### config.mk
export PLATFORM = asap7
export DESIGN_NAME = stage_compositor
export DESIGN_NICKNAME = d
export VERILOG_FILES = /design/src/rtl/stage_compositor.sv
export SDC_FILE = /design/constraint.sdc
export NUM_CORES = 1
export LEC_CHECK = 0
export BUFFER_PORTS_ARGS = -buffer_cell BUFx2_ASAP7_75t_R
export CAP_MARGIN = 0
export CORE_MARGIN = 1
export CORE_UTILIZATION = 40
export CORNER = TC
export CTS_CLUSTER_SIZE = 20
export DETAILED_ROUTE_END_ITERATION = 16
export PLACE_DENSITY_LB_ADDON = 0.08
export SLEW_MARGIN = 20
export SYNTH_ARGS = -nofsm -noshare
export SYNTH_HDL_FRONTEND = slang
export SYNTH_SLANG_ARGS = --single-unit
### constraint.sdc
# times in ps, capacitances in fF
create_clock -name Clk -period 650 [get_ports Clk]
set_clock_uncertainty 15 [all_clocks]
set_input_delay 32.5 -clock Clk [delete_from_list [all_inputs] [get_ports Clk]]
set_output_delay 32.5 -clock Clk [all_outputs]
set_load 0.5 [all_outputs]
### src/rtl/stage_compositor.sv
// Two-stage pixel compositor: priority layer/text/fill select, then per-channel
// brightness scaling, plus the stage state machine that drives frame-synchronous fades.
module stage_compositor #(
  parameter int          NUM_LAYERS      = 4,
  parameter logic [23:0] TRANSPARENT_KEY = 24'hFF00FF,
  parameter int          FADE_SHIFT      = 4,
  parameter bit          FADE_EN         = 1'b1
) (
  input  logic                    Clk,
  input  logic                    Reset,
  input  logic                    pix_valid,
  input  logic [NUM_LAYERS-1:0]   layer_on,
  input  logic [24*NUM_LAYERS-1:0] layer_pixel,
  input  logic [23:0]             bg_pixel,
  input  logic                    text_on,
  input  logic [23:0]             text_rgb,
  input  logic [1:0]              stage_req,
  input  logic                    frame_start,
  output logic [7:0]              VGA_R,
  output logic [7:0]              VGA_G,
  output logic [7:0]              VGA_B,
  output logic                    out_valid,
  output logic [1:0]              stage_cur,
  output logic                    fade_busy
);

  localparam int LW = FADE_SHIFT + 1;
  localparam int PW = 8 + FADE_SHIFT + 1;
  localparam logic [LW-1:0] LMAX = {1'b1, {FADE_SHIFT{1'b0}}};
  localparam logic [LW-1:0] LONE = {{FADE_SHIFT{1'b0}}, 1'b1};

  localparam logic [1:0] ST_START  = 2'd0;
  localparam logic [1:0] ST_BATTLE = 2'd1;
  localparam logic [1:0] ST_WIN    = 2'd2;
  localparam logic [1:0] ST_LOSE   = 2'd3;

  localparam logic [23:0] FILL_START = 24'h000000;
  localparam logic [23:0] FILL_WIN   = 24'h9C1D08;
  localparam logic [23:0] FILL_LOSE  = 24'h57007F;

  typedef enum logic [1:0] {
    S_IDLE     = 2'd0,
    S_FADE_OUT = 2'd1,
    S_FADE_IN  = 2'd2
  } fsm_e;

  fsm_e            state_q, state_d;
  logic [1:0]      stage_q, stage_d;
  logic [1:0]      target_q, target_d;
  logic [LW-1:0]   level_q, level_d;
  logic            busy_q, busy_d;

  logic            v1_q, v2_q;
  logic [23:0]     rgb1_q, rgb1_d;
  logic [LW-1:0]   lvl1_q;
  logic [7:0]      r_q, g_q, b_q;

  // Lowest-index covering, non-transparent layer wins; background otherwise.
  function automatic logic [23:0] pick_layer(input logic [NUM_LAYERS-1:0]    on,
                                             input logic [24*NUM_LAYERS-1:0] px,
                                             input logic [23:0]              bg);
    logic [23:0] sel;
    sel = bg;
    for (int i = NUM_LAYERS - 1; i >= 0; i--) begin
      if (on[i] && (px[24*i +: 24] != TRANSPARENT_KEY)) begin
        sel = px[24*i +: 24];
      end else begin
        sel = sel;
      end
    end
    return sel;
  endfunction

  function automatic logic [7:0] fade_ch(input logic [7:0] c, input logic [LW-1:0] l);
    logic [PW-1:0] prod;
    prod = PW'(c) * PW'(l);
    return prod[FADE_SHIFT +: 8];
  endfunction

  // Stage transition next-state logic; only frame_start cycles advance it.
  always_comb begin
    state_d  = state_q;
    stage_d  = stage_q;
    target_d = target_q;
    level_d  = level_q;
    if (frame_start) begin
      case (state_q)
        S_IDLE: begin
          if (stage_req != stage_q) begin
            target_d = stage_req;
            if (FADE_EN) begin
              level_d = LMAX - LONE;
              state_d = S_FADE_OUT;
            end else begin
              stage_d = stage_req;
            end
          end else begin
            target_d = target_q;
          end
        end
        S_FADE_OUT: begin
          level_d = level_q - LONE;
          if (level_q == LONE) begin
            stage_d = target_q;
            state_d = S_FADE_IN;
          end else begin
            state_d = S_FADE_OUT;
          end
        end
        S_FADE_IN: begin
          level_d = level_q + LONE;
          if (level_q == (LMAX - LONE)) begin
            state_d = S_IDLE;
          end else begin
            state_d = S_FADE_IN;
          end
        end
        default: begin
          state_d = S_IDLE;
          level_d = LMAX;
        end
      endcase
    end else begin
      state_d = state_q;
    end
    busy_d = (state_d != S_IDLE);
  end

  // Pixel source select for the currently displayed stage.
  always_comb begin
    rgb1_d = FILL_START;
    case (stage_q)
      ST_BATTLE: rgb1_d = pick_layer(layer_on, layer_pixel, bg_pixel);
      ST_WIN:    rgb1_d = text_on ? text_rgb : FILL_WIN;
      ST_LOSE:   rgb1_d = text_on ? text_rgb : FILL_LOSE;
      default:   rgb1_d = text_on ? text_rgb : FILL_START;
    endcase
  end

  // Stage state machine registers.
  always_ff @(posedge Clk) begin
    if (Reset) begin
      state_q  <= S_IDLE;
      stage_q  <= ST_START;
      target_q <= ST_START;
      level_q  <= LMAX;
      busy_q   <= 1'b0;
    end else begin
      state_q  <= state_d;
      stage_q  <= stage_d;
      target_q <= target_d;
      level_q  <= level_d;
      busy_q   <= busy_d;
    end
  end

  // Two-stage pixel pipeline; each pixel keeps the level captured with it.
  always_ff @(posedge Clk) begin
    if (Reset) begin
      v1_q   <= 1'b0;
      rgb1_q <= 24'h000000;
      lvl1_q <= {LW{1'b0}};
      v2_q   <= 1'b0;
      r_q    <= 8'h00;
      g_q    <= 8'h00;
      b_q    <= 8'h00;
    end else begin
      v1_q   <= pix_valid;
      rgb1_q <= rgb1_d;
      lvl1_q <= level_q;
      v2_q   <= v1_q;
      r_q    <= fade_ch(rgb1_q[23:16], lvl1_q);
      g_q    <= fade_ch(rgb1_q[15:8],  lvl1_q);
      b_q    <= fade_ch(rgb1_q[7:0],   lvl1_q);
    end
  end

  assign VGA_R     = r_q;
  assign VGA_G     = g_q;
  assign VGA_B     = b_q;
  assign out_valid = v2_q;
  assign stage_cur = stage_q;
  assign fade_busy = busy_q;

endmodule

# Yosys cells after proc, flatten, opt, wreduce, memory -nomap -nowiden
# Cells that the tools add are included.
word_totals:
  output_inout_bits: 28
  in_bits: 155
  wordCells: 54
  register_bits: 67
classes:
  mux: 15
  reduce_logical: 9
  addsub: 2
  multipliers: 3
  eq_ne: 13
ops:
  columns: ["operator", "n"]
  rows:
  - ["24-bit 2-to-1 mux", 7]
  - ["24-bit != test (second input constant)", 4]
  - ["24-bit case mux with 3 select lines", 1]
  - ["8-bit by 5-bit multiplier with 12-bit output", 3]
  - ["5-bit case mux with 3 select lines", 1]
  - ["2-bit 2-to-1 mux", 4]
  - ["2-bit equality test (second input constant)", 3]
  - ["2-bit case mux with 3 select lines", 1]
  - ["3-bit AND reduction", 2]
  - ["5-bit by 1-bit adder with 5-bit output (second input constant)", 1]
  - ["5-bit by 1-bit equality test with 1-bit output (second input constant)", 1]
  - ["5-bit by 4-bit equality test with 1-bit output (second input constant)", 1]
  - ["5-bit 2-to-1 mux", 1]
  - ["5-bit by 1-bit subtractor with 5-bit output (second input constant)", 1]
  - ["2-bit by 1-bit equality test with 1-bit output (second input constant)", 2]
  - ["1-bit logical AND", 4]
  - ["2-bit zero test", 1]
  - ["2-bit != test", 1]
  - ["2-bit != test (second input constant)", 1]
  - ["2-bit AND reduction", 1]
  - ["2-bit nonzero test", 1]

# Longest topological paths before layout
# Gate-level depths: netlist (run 1).
logic_depth:
  word_depth: 7
  mapped_depth: 20
  mapped_depth_nobuf: 18

# Worst setup path after synthesis (run 1)
# Ideal clock, no wire load.
synth_timing:
  path_type: "reg2reg"
  startpoint: "reg lvl1_q[2]"
  endpoint: "reg r_q[6] (netlist: VGA_R[6])"
  setup_ps: 17.2
  stages_incl_launch_ff: 21
  n_path_buf: 3
  slack_ps: -35.4
  period_less_slack_ps: 685.4
  required_time_ps: 617.8
  t_arrival_ps: 653.2
  path_cell_list: "DFFHQNx1 -> BUFx2 -> BUFx2 -> BUFx2 -> NOR2x1 -> FAx1 -> INVx1 -> FAx1 -> INVx1 -> FAx1 -> INVx1 -> FAx1 -> INVx1 -> FAx1 -> MAJx2 -> MAJx2 -> MAJx2 -> OA21x2 -> OA21x2 -> XNOR2x2 -> AND2x2"
synth_between:
  elab_chain_len: 1
synth_lines:
  columns: ["item", "line", "source"]
  rows:
  - ["start: declaration", "55", "logic [LW-1:0] lvl1_q;"]
  - ["start signal: assignment", "162", "lvl1_q <= {LW{1'b0}};"]
  - ["start signal: assignment", "170", "lvl1_q <= level_q;"]
  - ["8-bit by 5-bit multiplier with 12-bit output", "76", "prod = PW'(c) * PW'(l);"]
  - ["end signal: assignment", "172", "r_q <= fade_ch(rgb1_q[23:16], lvl1_q);"]
  - ["end: declaration", "56", "logic [7:0] r_q, g_q, b_q;"]
# Every way passes these cells.
# A chain may end at the register's enable or synchronous reset.

# Worst setup path after layout (run 1)
layout_timing:
  startpoint: "reg lvl1_q[3]"
  endpoint: "reg b_q[6] (netlist: VGA_B[6])"
layout_between:
  elab_chain_len: 1
layout_lines:
  columns: ["item", "line", "source"]
  rows:
  - ["8-bit by 5-bit multiplier with 12-bit output", "76", null]
  - ["end signal: assignment", "174", "b_q <= fade_ch(rgb1_q[7:0], lvl1_q);"]
  - ["end: declaration", "56", null]
# Every way passes these cells.

==> impl_metrics.toml, run 1 <==
[sta]
worst-slew-pin-transition_ps = 217
timing.final.crit_share = 0.958
setup_tns_ps = 0
setup_viol = 0
slew_viol_final = 0
fmax_mhz = 1610
period_needed_ps = 622
rsz0062_at_grt = "no"
hold_ws_ps = 3.59
slew_headroom = 0.323
fin_ws_ps = 27.6
hold_viol_final = 0

[drt]
drt_iter0_drc = 154
drc = 0
wire_per_inst_um = 1.90
wirelength_um = 2430
vias_per_cell = 6.43
vias = 8236
ant_nets = 0
dr.pass1.iters = 6

[clock_tree]
clk_pin_slew_ps = 23
clock_latency_ps = 65
clkSinkCount = 67
cts_buffer_depth = 2
cts_made_buffers = 9
postCtsSetupBuffers = 0
cts_max_level = 3
cts_root_buf = "BUFx4"
cts_tree = "built"

[worst_setup_path]
crit_slowest_cell = "DFFHQNx1"
startpoint_type = "flip-flop"
crit_required_ps = 687
criticalPathCategory = "reg -> reg"
arrival_ps = 660
path_cells = "BUFx6f, NOR2x1, XNOR2x2, XNOR2x2, FAx1, INVx1, FAx1, INVx1, FAx1, INVx1, FAx1, MAJx2, MAJx2, MAJx2, OA21x2, OA21x2, XNOR2x2, AND2x2"
crit_path_end_kind = "flip-flop"
critPathMaxFanout = 27
crit_top_cell = "FAx1"
critical-path-max-stage-delay_ps = 56

[synthesis]
synthDistinctLibCells = 38
syn-num-nets = 1154
yosysWarnings = 1
yosys-top-cells-count = "168 x INVx1, 132 x NOR2x1, 67 x DFFHQNx1"
netlist.area_leader.share = 0.183
synth.avg_cell_area_um2 = 0.113
netlist_area_um2 = 107
ys_ff_latch = 67
synthTopCellsByArea = "DFFHQNx1 18%, NOR2x1 11%, FAx1 10%"
synthCells = 947
yosysSeqAreaShare = 0.183
post-synth-top-count-cell = "INVx1"
synthArstFlopShare = 0
synth_ff_type = "DFFHQNx1"
yosysTopAreaCell = "DFFHQNx1"

[run_status]
status = "finished, final reports clean"

[floorplanning]
dieArea_um2 = 336
io_pins = 183
std_cell_rows = 60
die_y_um = 18.3
start_util = 0.405
die_w_um = 18.3
core-area_um2 = 263

[final_layout]
final_nets = 1362
antenna_cells = 0
drive_gt1_frac = 0.443
final_util = 0.482
syn_to_final_growth_pct = 19.0

[global_route]
track_usage = 0.0881
grt.overflow.total = 0
grt_max_degree = 37
grt_pass1_vias = 8003
grt_pass1_wl_um = 3890

[place]
dp_hpwl_um = 2100
place_congestion = 0.576
pre_cts_ws_ps = 26.7
io_buffers = 182

[flow_run]
cap_violations = 0

[power]
leakage_nw = 115
vdd_drop_max_mv = 1.64
power.density_nw_per_um2 = 3020

[worst_hold_path]
hp-class = "in -> reg"
[final cells by class]
cell class	instances	area, um2
Sequential cell	67	19.5
Clock inverter	3	0.262
Fill cell	1474	137
Timing Repair Buffer	258	19.3
Inverter	168	7.35
Clock buffer	13	2.03
Tap cell	120	3.50
Multi-Input combinational cell	651	74.8
[timing repair]
action                    CTS  global route
hold endpoints to repair   26             0
hold buffers               60             0
resized for setup           0             0
[placed cells by master (no fill, tap or decap), types with 13 or more instances in the layout]
master,count
BUFx2,242
INVx1,168
NOR2x1,132
DFFHQNx1,67
OA21x2,58
FAx1,52
XNOR2x2,48
AO21x1,45
OR3x1,35
AND2x2,35
OA211x2,34
OAI21x1,31
NAND2x1,29
MAJx2,21
AOI21x1,19
OR2x2,17
AND4x1,17
OR4x1,13
XOR2x2,13
[metal layers]
metal | vias up | track usage | routed length, um
M1 | 3379 | - | -
M2 | 4338 | 0.194 | 949
M3 | 448 | 0.161 | 1060
M4 | 71 | 0.0586 | 339
M5 | 0 | 0.0217 | 71
M6 | 0 | 0 | 0
M7 | - | 0 | 0
[registers in the layout, indices dropped and copies added, names as in the netlist, 2 cells and up]
name,count
stage_cur,2
VGA_R,8
state_q,2
VGA_G,8
rgb1_q,24
lvl1_q,5
level_q,5
VGA_B,8
target_q,2
[worst paths after layout]
check	to	from	slack, ps	cells after the start
hold / removal	rgb1_q[21]	layer_pixel[45]	4	3
setup / recovery	VGA_B[6]	lvl1_q[3]	28	18
setup reg to reg	VGA_B[6]	lvl1_q[3]	28	18
hold reg to reg	out_valid	v1_q	34	1
[critical path, delay by kind of cell, from the launching register on]
| family | cells | cell delay, ps |
|---|---|---|
| buf+inv | 4 | 97 |
| fa+ha+maj | 7 | 245 |
| compound gates | 2 | 41 |
| simple gates | 2 | 47 |
| xor+xnor | 3 | 99 |
| flops | 1 | 56 |
[where the power goes]
group / total [mW] / switching [mW] / internal (mW) / leakage (nW)
combinational: 0.127 / 0.0625 / 0.0645 / 97.0
clock: 0.112 / 0.0484 / 0.0633 / 3.09
sequential: 0.144 / 0.0115 / 0.132 / 15.0
total: 0.382 / 0.122 / 0.260 / 115
[per-stage QoR]
stage	instances	power (mW)	instance area, um2
floorplan	947	0.241	107
global placement	1202	0.270	120
detailed placement	1204	0.271	120
CTS	1280	0.386	127
global route	1280	0.396	127
finish	1280	0.382	127
[cell families after synthesis]
family / after synthesis / synth area share
buffers and inverters: 229 / 0.115
xor gates and xnor gates: 61 / 0.0918
DFF: 67 / 0.183
adders and majority gates: 73 / 0.125
and+or+nand+nor: 294 / 0.249
AOI/OAI and AO/OA: 223 / 0.236
(Power assumes the default switching activity.)
==> run 2: changes to the inputs <==
Clock period 650 ps to 560 ps, I/O delays scaled along.
==> run 2 against run 1 <==
Net effect: the flow now finishes with violations (setup timing); global-route usage rose by 0.37 points; register-to-register slack lost 44 ps; die area did not move; design area up 7.3%; critical endpoint unchanged; largest power group unchanged.
==> impl_metrics.toml, run 2 (synthesized netlist as in run 1, its figures left out) <==
[run_status]
status = "finished, violations left"
violations = "setup timing"

[worst_setup_path]
critical-path-max-stage-delay_ps = 61
crit_slowest_cell = "DFFHQNx1"
crit_top_cell = "FAx1"
criticalPathCategory = "reg -> reg"
path_buf_inv = 4
cp_top_family = "adder cells"
crit_path_end_kind = "flip-flop"
path_cells = "BUFx3, NOR2x2, XNOR2x2, XNOR2x2, FAx1, INVx1, FAx1, INVx1, FAx1, INVx1, FAx1, MAJx2, MAJx2, AND3x1, OA21x2, OA21x2, XNOR2x2, AND2x2"
crit_required_ps = 607
r2r_slack_ps = -17
startpoint_type = "flip-flop"
critPathMaxFanout = 4
arrival_ps = 624

[drt]
drt-m2-wl_um = 965
vias = 8685
drt_iter0_drc = 119
wl_m4_um = 314
vias_per_cell = 6.29
dr.pass1.iters = 4
ant_nets = 0
wirelength_um = 2520
wl_m3_um = 1160
drc = 0
wire_per_inst_um = 1.83

[final_layout]
layout_common_cells = "260 x BUFx2, 168 x INVx1, 126 x NOR2x1"
drive_gt1_frac = 0.492
largest_register_ffs = 24
syn_to_final_growth_pct = 27.7
stdcell_area_um2 = 136
antenna_cells = 0
final_common_cell = "BUFx2"
final_nets = 1463
regMostFlops = "rgb1_q"
nFillCells = 1531

[global_route]
grt_pass1_wl_um = 4040
busiest_layer = "M2"
grt_max_degree = 37
grt_pass1_vias = 8559
gr-usage-m4 = 0.0545
grt.overflow.total = 0
track_usage = 0.0917
gr-usage-m3 = 0.177
gr-usage-m2 = 0.194

[floorplanning]
start_util = 0.405
io_pins = 183
die_y_um = 18.3
std_cell_rows = 60
core-area_um2 = 263
dieArea_um2 = 336
die_w_um = 18.3

[sta]
slew_headroom = 0.528
hold_viol_final = 0
rsz0062_at_grt = "yes"
timing.final.crit_share = 1.03
slew_viol_final = 0
fmax_mhz = 1730
worst-slew-pin-transition_ps = 151
fin_ws_ps = -16.6
period_needed_ps = 577
setup_viol = 4

[power]
internal_power_mw = 0.293
power.total_mw = 0.446
p_seq_frac = 0.369
leakage_nw = 132
p_clk_frac = 0.262
power.density_nw_per_um2 = 3270
pwr-share-comb = 0.369
switching_share = 0.342
vdd_drop_max_mv = 1.75
p_sw_mw = 0.152

[clock_tree]
cts_max_level = 3
clkSinkCount = 67
clk_pin_slew_ps = 25
clock_latency_ps = 66
cts_root_buf = "BUFx4"
cts_buffer_depth = 2
cts_tree = "built"
cts_made_buffers = 9

[place]
placed_area_um2 = 125
place_congestion = 0.581
dp_hpwl_um = 2160
io_buffers = 182
pre_cts_ws_ps = -32.2

[worst_hold_path]
hp-class = "in -> reg"

[flow_run]
cap_violations = 0
[run 2: per-stage QoR]
stage | cells | hold WS (ps) | util | TNS (ps)
6_report | 1381 | 3.63 | 0.517 | -38.5
5_1_grt | 1381 | 0.218 | 0.517 | -146
4_1_cts | 1368 | 0.746 | 0.512 | -52.6
3_5_place_dp | 1264 | 34.1 | 0.476 | -95.0
3_3_place_gp | 1262 | 33.9 | 0.475 | -65.6
2_1_floorplan | 947 | 17.9 | - | -138
[run 2: timing repair]
action | 4_1_cts | 5_1_grt
setup buffers | 15 | 6
endpoints found under the setup margin | 6 | 8
resized for setup | 10 | 2
pin swaps | 31 | 33
hold buffers | 73 | 5
endpoints found under the hold margin | 31 | 6
[run 2: routing by layer]
layer	vias to the layer above	part of all wire
M1	3583	-
M2	4603	0.38
M3	433	0.46
M4	66	0.12
M5	0	0.031
M6	0	0
M7	-	0
[run 2: area by class of cell]
| type | instances | area [um2] | share of cell area |
|---|---|---|---|
| repair buffers | 359 | 28.2 | 0.207 |
| inverters | 168 | 7.35 | 0.0540 |
| well taps | 120 | 3.50 | 0.0257 |
| flip-flops and latches | 67 | 19.5 | 0.144 |
| multi-input cells | 651 | 75.1 | 0.552 |
| clock inverters | 6 | 1.06 | 0.00782 |
| clock buffers | 10 | 1.36 | 0.00996 |
[run 2: power by group through the flow]
stage          logic [mW]  clock network [mW]  registers (mW)
2_1_floorplan       0.118                   0           0.164
3_3_place_gp        0.152                   0           0.171
3_5_place_dp        0.152                   0           0.171
4_1_cts             0.163               0.120           0.165
5_1_grt             0.172               0.125           0.165
6_report            0.164               0.117           0.165
[run 2: worst paths after layout]
path                    from         end  depth (start not counted)
max                lvl1_q[3]    VGA_B[6]                         18
max reg2reg        lvl1_q[3]    VGA_B[6]                         18
min          layer_pixel[34]  rgb1_q[10]                          4
min reg2reg             v1_q   out_valid                          1
[run 2: tightest hold or removal path: stages]
cell and delay [ps]:
BUFx2 16, AO21x1 19, AO21x1 19, AO21x1 17
==> run 3: changes to the inputs <==
Settings changed: MAX_ROUTING_LAYER from default to M5.
==> run 3 against run 2 <==
Net effect: the flow still finishes with violations (setup timing); wire length did not move; worst setup slack improved by 6.6 ps; global-route usage rose by 2.7 points; largest power group unchanged; critical endpoint unchanged; critical path type unchanged; clock-buffer cell count did not move; worst hold slack got worse by 0.12 ps; largest cell class unchanged; sequential cell count did not move; non-clock buffer count fell by 4; clock power barely moved; register-to-register slack improved by 7 ps; maximum frequency rose by 1.2%; via count fell by 0.99%.
==> impl_metrics.toml, run 3 (synthesized netlist as in run 1, its figures left out) <==
[run_status]
status = "finished, violations left"
violations = "setup timing"

[power]
leakage_nw = 131
power.total_mw = 0.447
vdd_drop_max_mv = 1.90
power.density_nw_per_um2 = 3300

[worst_setup_path]
crit_top_cell = "FAx1"
crit_required_ps = 601
criticalPathCategory = "reg -> reg"
arrival_ps = 611
crit_slowest_cell = "DFFHQNx1"
crit_path_end_kind = "flip-flop"
critPathMaxFanout = 4
critical-path-max-stage-delay_ps = 60
startpoint_type = "flip-flop"
path_cells = "BUFx3, NOR2x2, XNOR2x2, XNOR2x2, FAx1, INVx1, FAx1, INVx1, FAx1, INVx1, FAx1, MAJx2, MAJx2, MAJx2, OA21x2, OA21x2, XNOR2x2, AND2x2"
path_buf_inv = 4
cp_top_family = "adder cells"

[drt]
wire_per_inst_um = 1.83
vias_per_cell = 6.24
drc = 0
dr.pass1.iters = 4
ant_nets = 0
drt_iter0_drc = 185
vias = 8599
wirelength_um = 2520

[sta]
slew_headroom = 0.518
fin_ws_ps = -10.0
slew_viol_final = 0
rsz0062_at_grt = "yes"
period_needed_ps = 570
setup_viol = 5
fmax_mhz = 1750
hold_viol_final = 0
worst-slew-pin-transition_ps = 154
timing.final.crit_share = 1.02

[final_layout]
largest_register_ffs = 24
layout_common_cells = "257 x BUFx2, 168 x INVx1, 127 x NOR2x1"
nFillCells = 1577
final_nets = 1459
final_util = 0.515
syn_to_final_growth_pct = 27.2
final_common_cell = "BUFx2"
drive_gt1_frac = 0.491
regMostFlops = "rgb1_q"
antenna_cells = 0

[global_route]
grt_pass1_wl_um = 4030
track_usage = 0.119
grt_max_degree = 37
grt_pass1_vias = 8494
grt.overflow.total = 0

[floorplanning]
die_w_um = 18.3
std_cell_rows = 60
die_y_um = 18.3
dieArea_um2 = 336
io_pins = 183
core-area_um2 = 263
start_util = 0.405

[clock_tree]
cts_buffer_depth = 2
cts_max_level = 3
clkSinkCount = 67
cts_made_buffers = 9
cts_root_buf = "BUFx4"
clock_latency_ps = 67
cts_tree = "built"
clk_pin_slew_ps = 25

[place]
io_buffers = 182
dp_hpwl_um = 2170
place_congestion = 0.643

[flow_run]
cap_violations = 0

[worst_hold_path]
hp-class = "in -> reg"
## run 3: cell count changes in the layout (fill, tap and decap cells not counted)
| cell | delta |
|---|---|
| NOR2x1 | +1 |
| BUFx4f | +1 |
| INVx5 | -1 |
| AO22x1 | -1 |
| CKINVDCx5p33 | -1 |
| BUFx6f | -1 |
| BUFx3 | -1 |
| BUFx2 | -3 |
| NOR2x2 | -1 |
| INVx6 | +2 |
| AO22x2 | +1 |
## run 3: path summary, 6_finish.rpt
kind                              startpoint    endpoint  slack (ps)  depth (start not counted)
worst max-delay path               lvl1_q[3]    VGA_B[6]         -10                         18
worst min-delay path            text_rgb[10]  rgb1_q[10]           4                          4
worst max register to register     lvl1_q[3]    VGA_B[6]         -10                         18
worst min register to register          v1_q   out_valid          34                          1
## run 3: worst register-to-register path: cells and delay by family, from the launching register on
kind	cells	stage delay (ps)
buffers and inverters	4	83
AO/OA/AOI/OAI	2	41
XOR/XNOR	3	96
flip-flops	1	60
AND/OR/NAND/NOR	2	31
adder cells (fa/ha/maj)	7	234
## run 3: layout make-up
| cell class | instances | area, um2 | area share |
|---|---|---|---|
| multi-input cells | 651 | 75.1 | 0.554 |
| flip-flops and latches | 67 | 19.5 | 0.144 |
| well taps | 120 | 3.50 | 0.0258 |
| repair buffers | 355 | 27.8 | 0.205 |
| clock inverters | 6 | 0.875 | 0.00645 |
| clock buffers | 10 | 1.36 | 0.0100 |
| inverters | 168 | 7.35 | 0.0542 |
## run 3: where the power goes
part | total [mW] | leakage [nW] | switching, mW | internal [mW]
sequential | 0.165 | 15.0 | 0.0114 | 0.153
clock | 0.118 | 2.63 | 0.0642 | 0.0540
combinational | 0.164 | 113 | 0.0778 | 0.0859
total | 0.447 | 131 | 0.153 | 0.293
## run 3: metrics by stage
stage | area, um2 | TNS (ps) | worst slack, ps | std cells | hold slack (ps)
CTS | 134 | -46.5 | -13.5 | 1366 | 0.508
finish | 136 | -30.5 | -10.0 | 1377 | 3.52
global route | 136 | -175 | -37.8 | 1377 | 0.584
detailed placement | 125 | -87.8 | -31.0 | 1264 | 34.1
floorplan | 107 | -138 | -42.3 | 947 | 17.9
global placement | 125 | -66.5 | -25.7 | 1262 | 33.9
## run 3: repair_timing
item,in CTS,in global routing
hold endpoints to repair,31,2
setup buffers,13,7
pin swaps,30,29
gates resized for setup,8,3
hold buffers,73,2
cloned,0,0
setup endpoints to repair,6,8
## run 3: routing by layer
metal	global-route usage	wire length, um	up-vias
M1	-	-	3572
M2	0.203	1020	4554
M3	0.177	1160	399
M4	0.0485	267	74
M5	0.0195	65	0
M6	-	0	0
M7	-	0	-
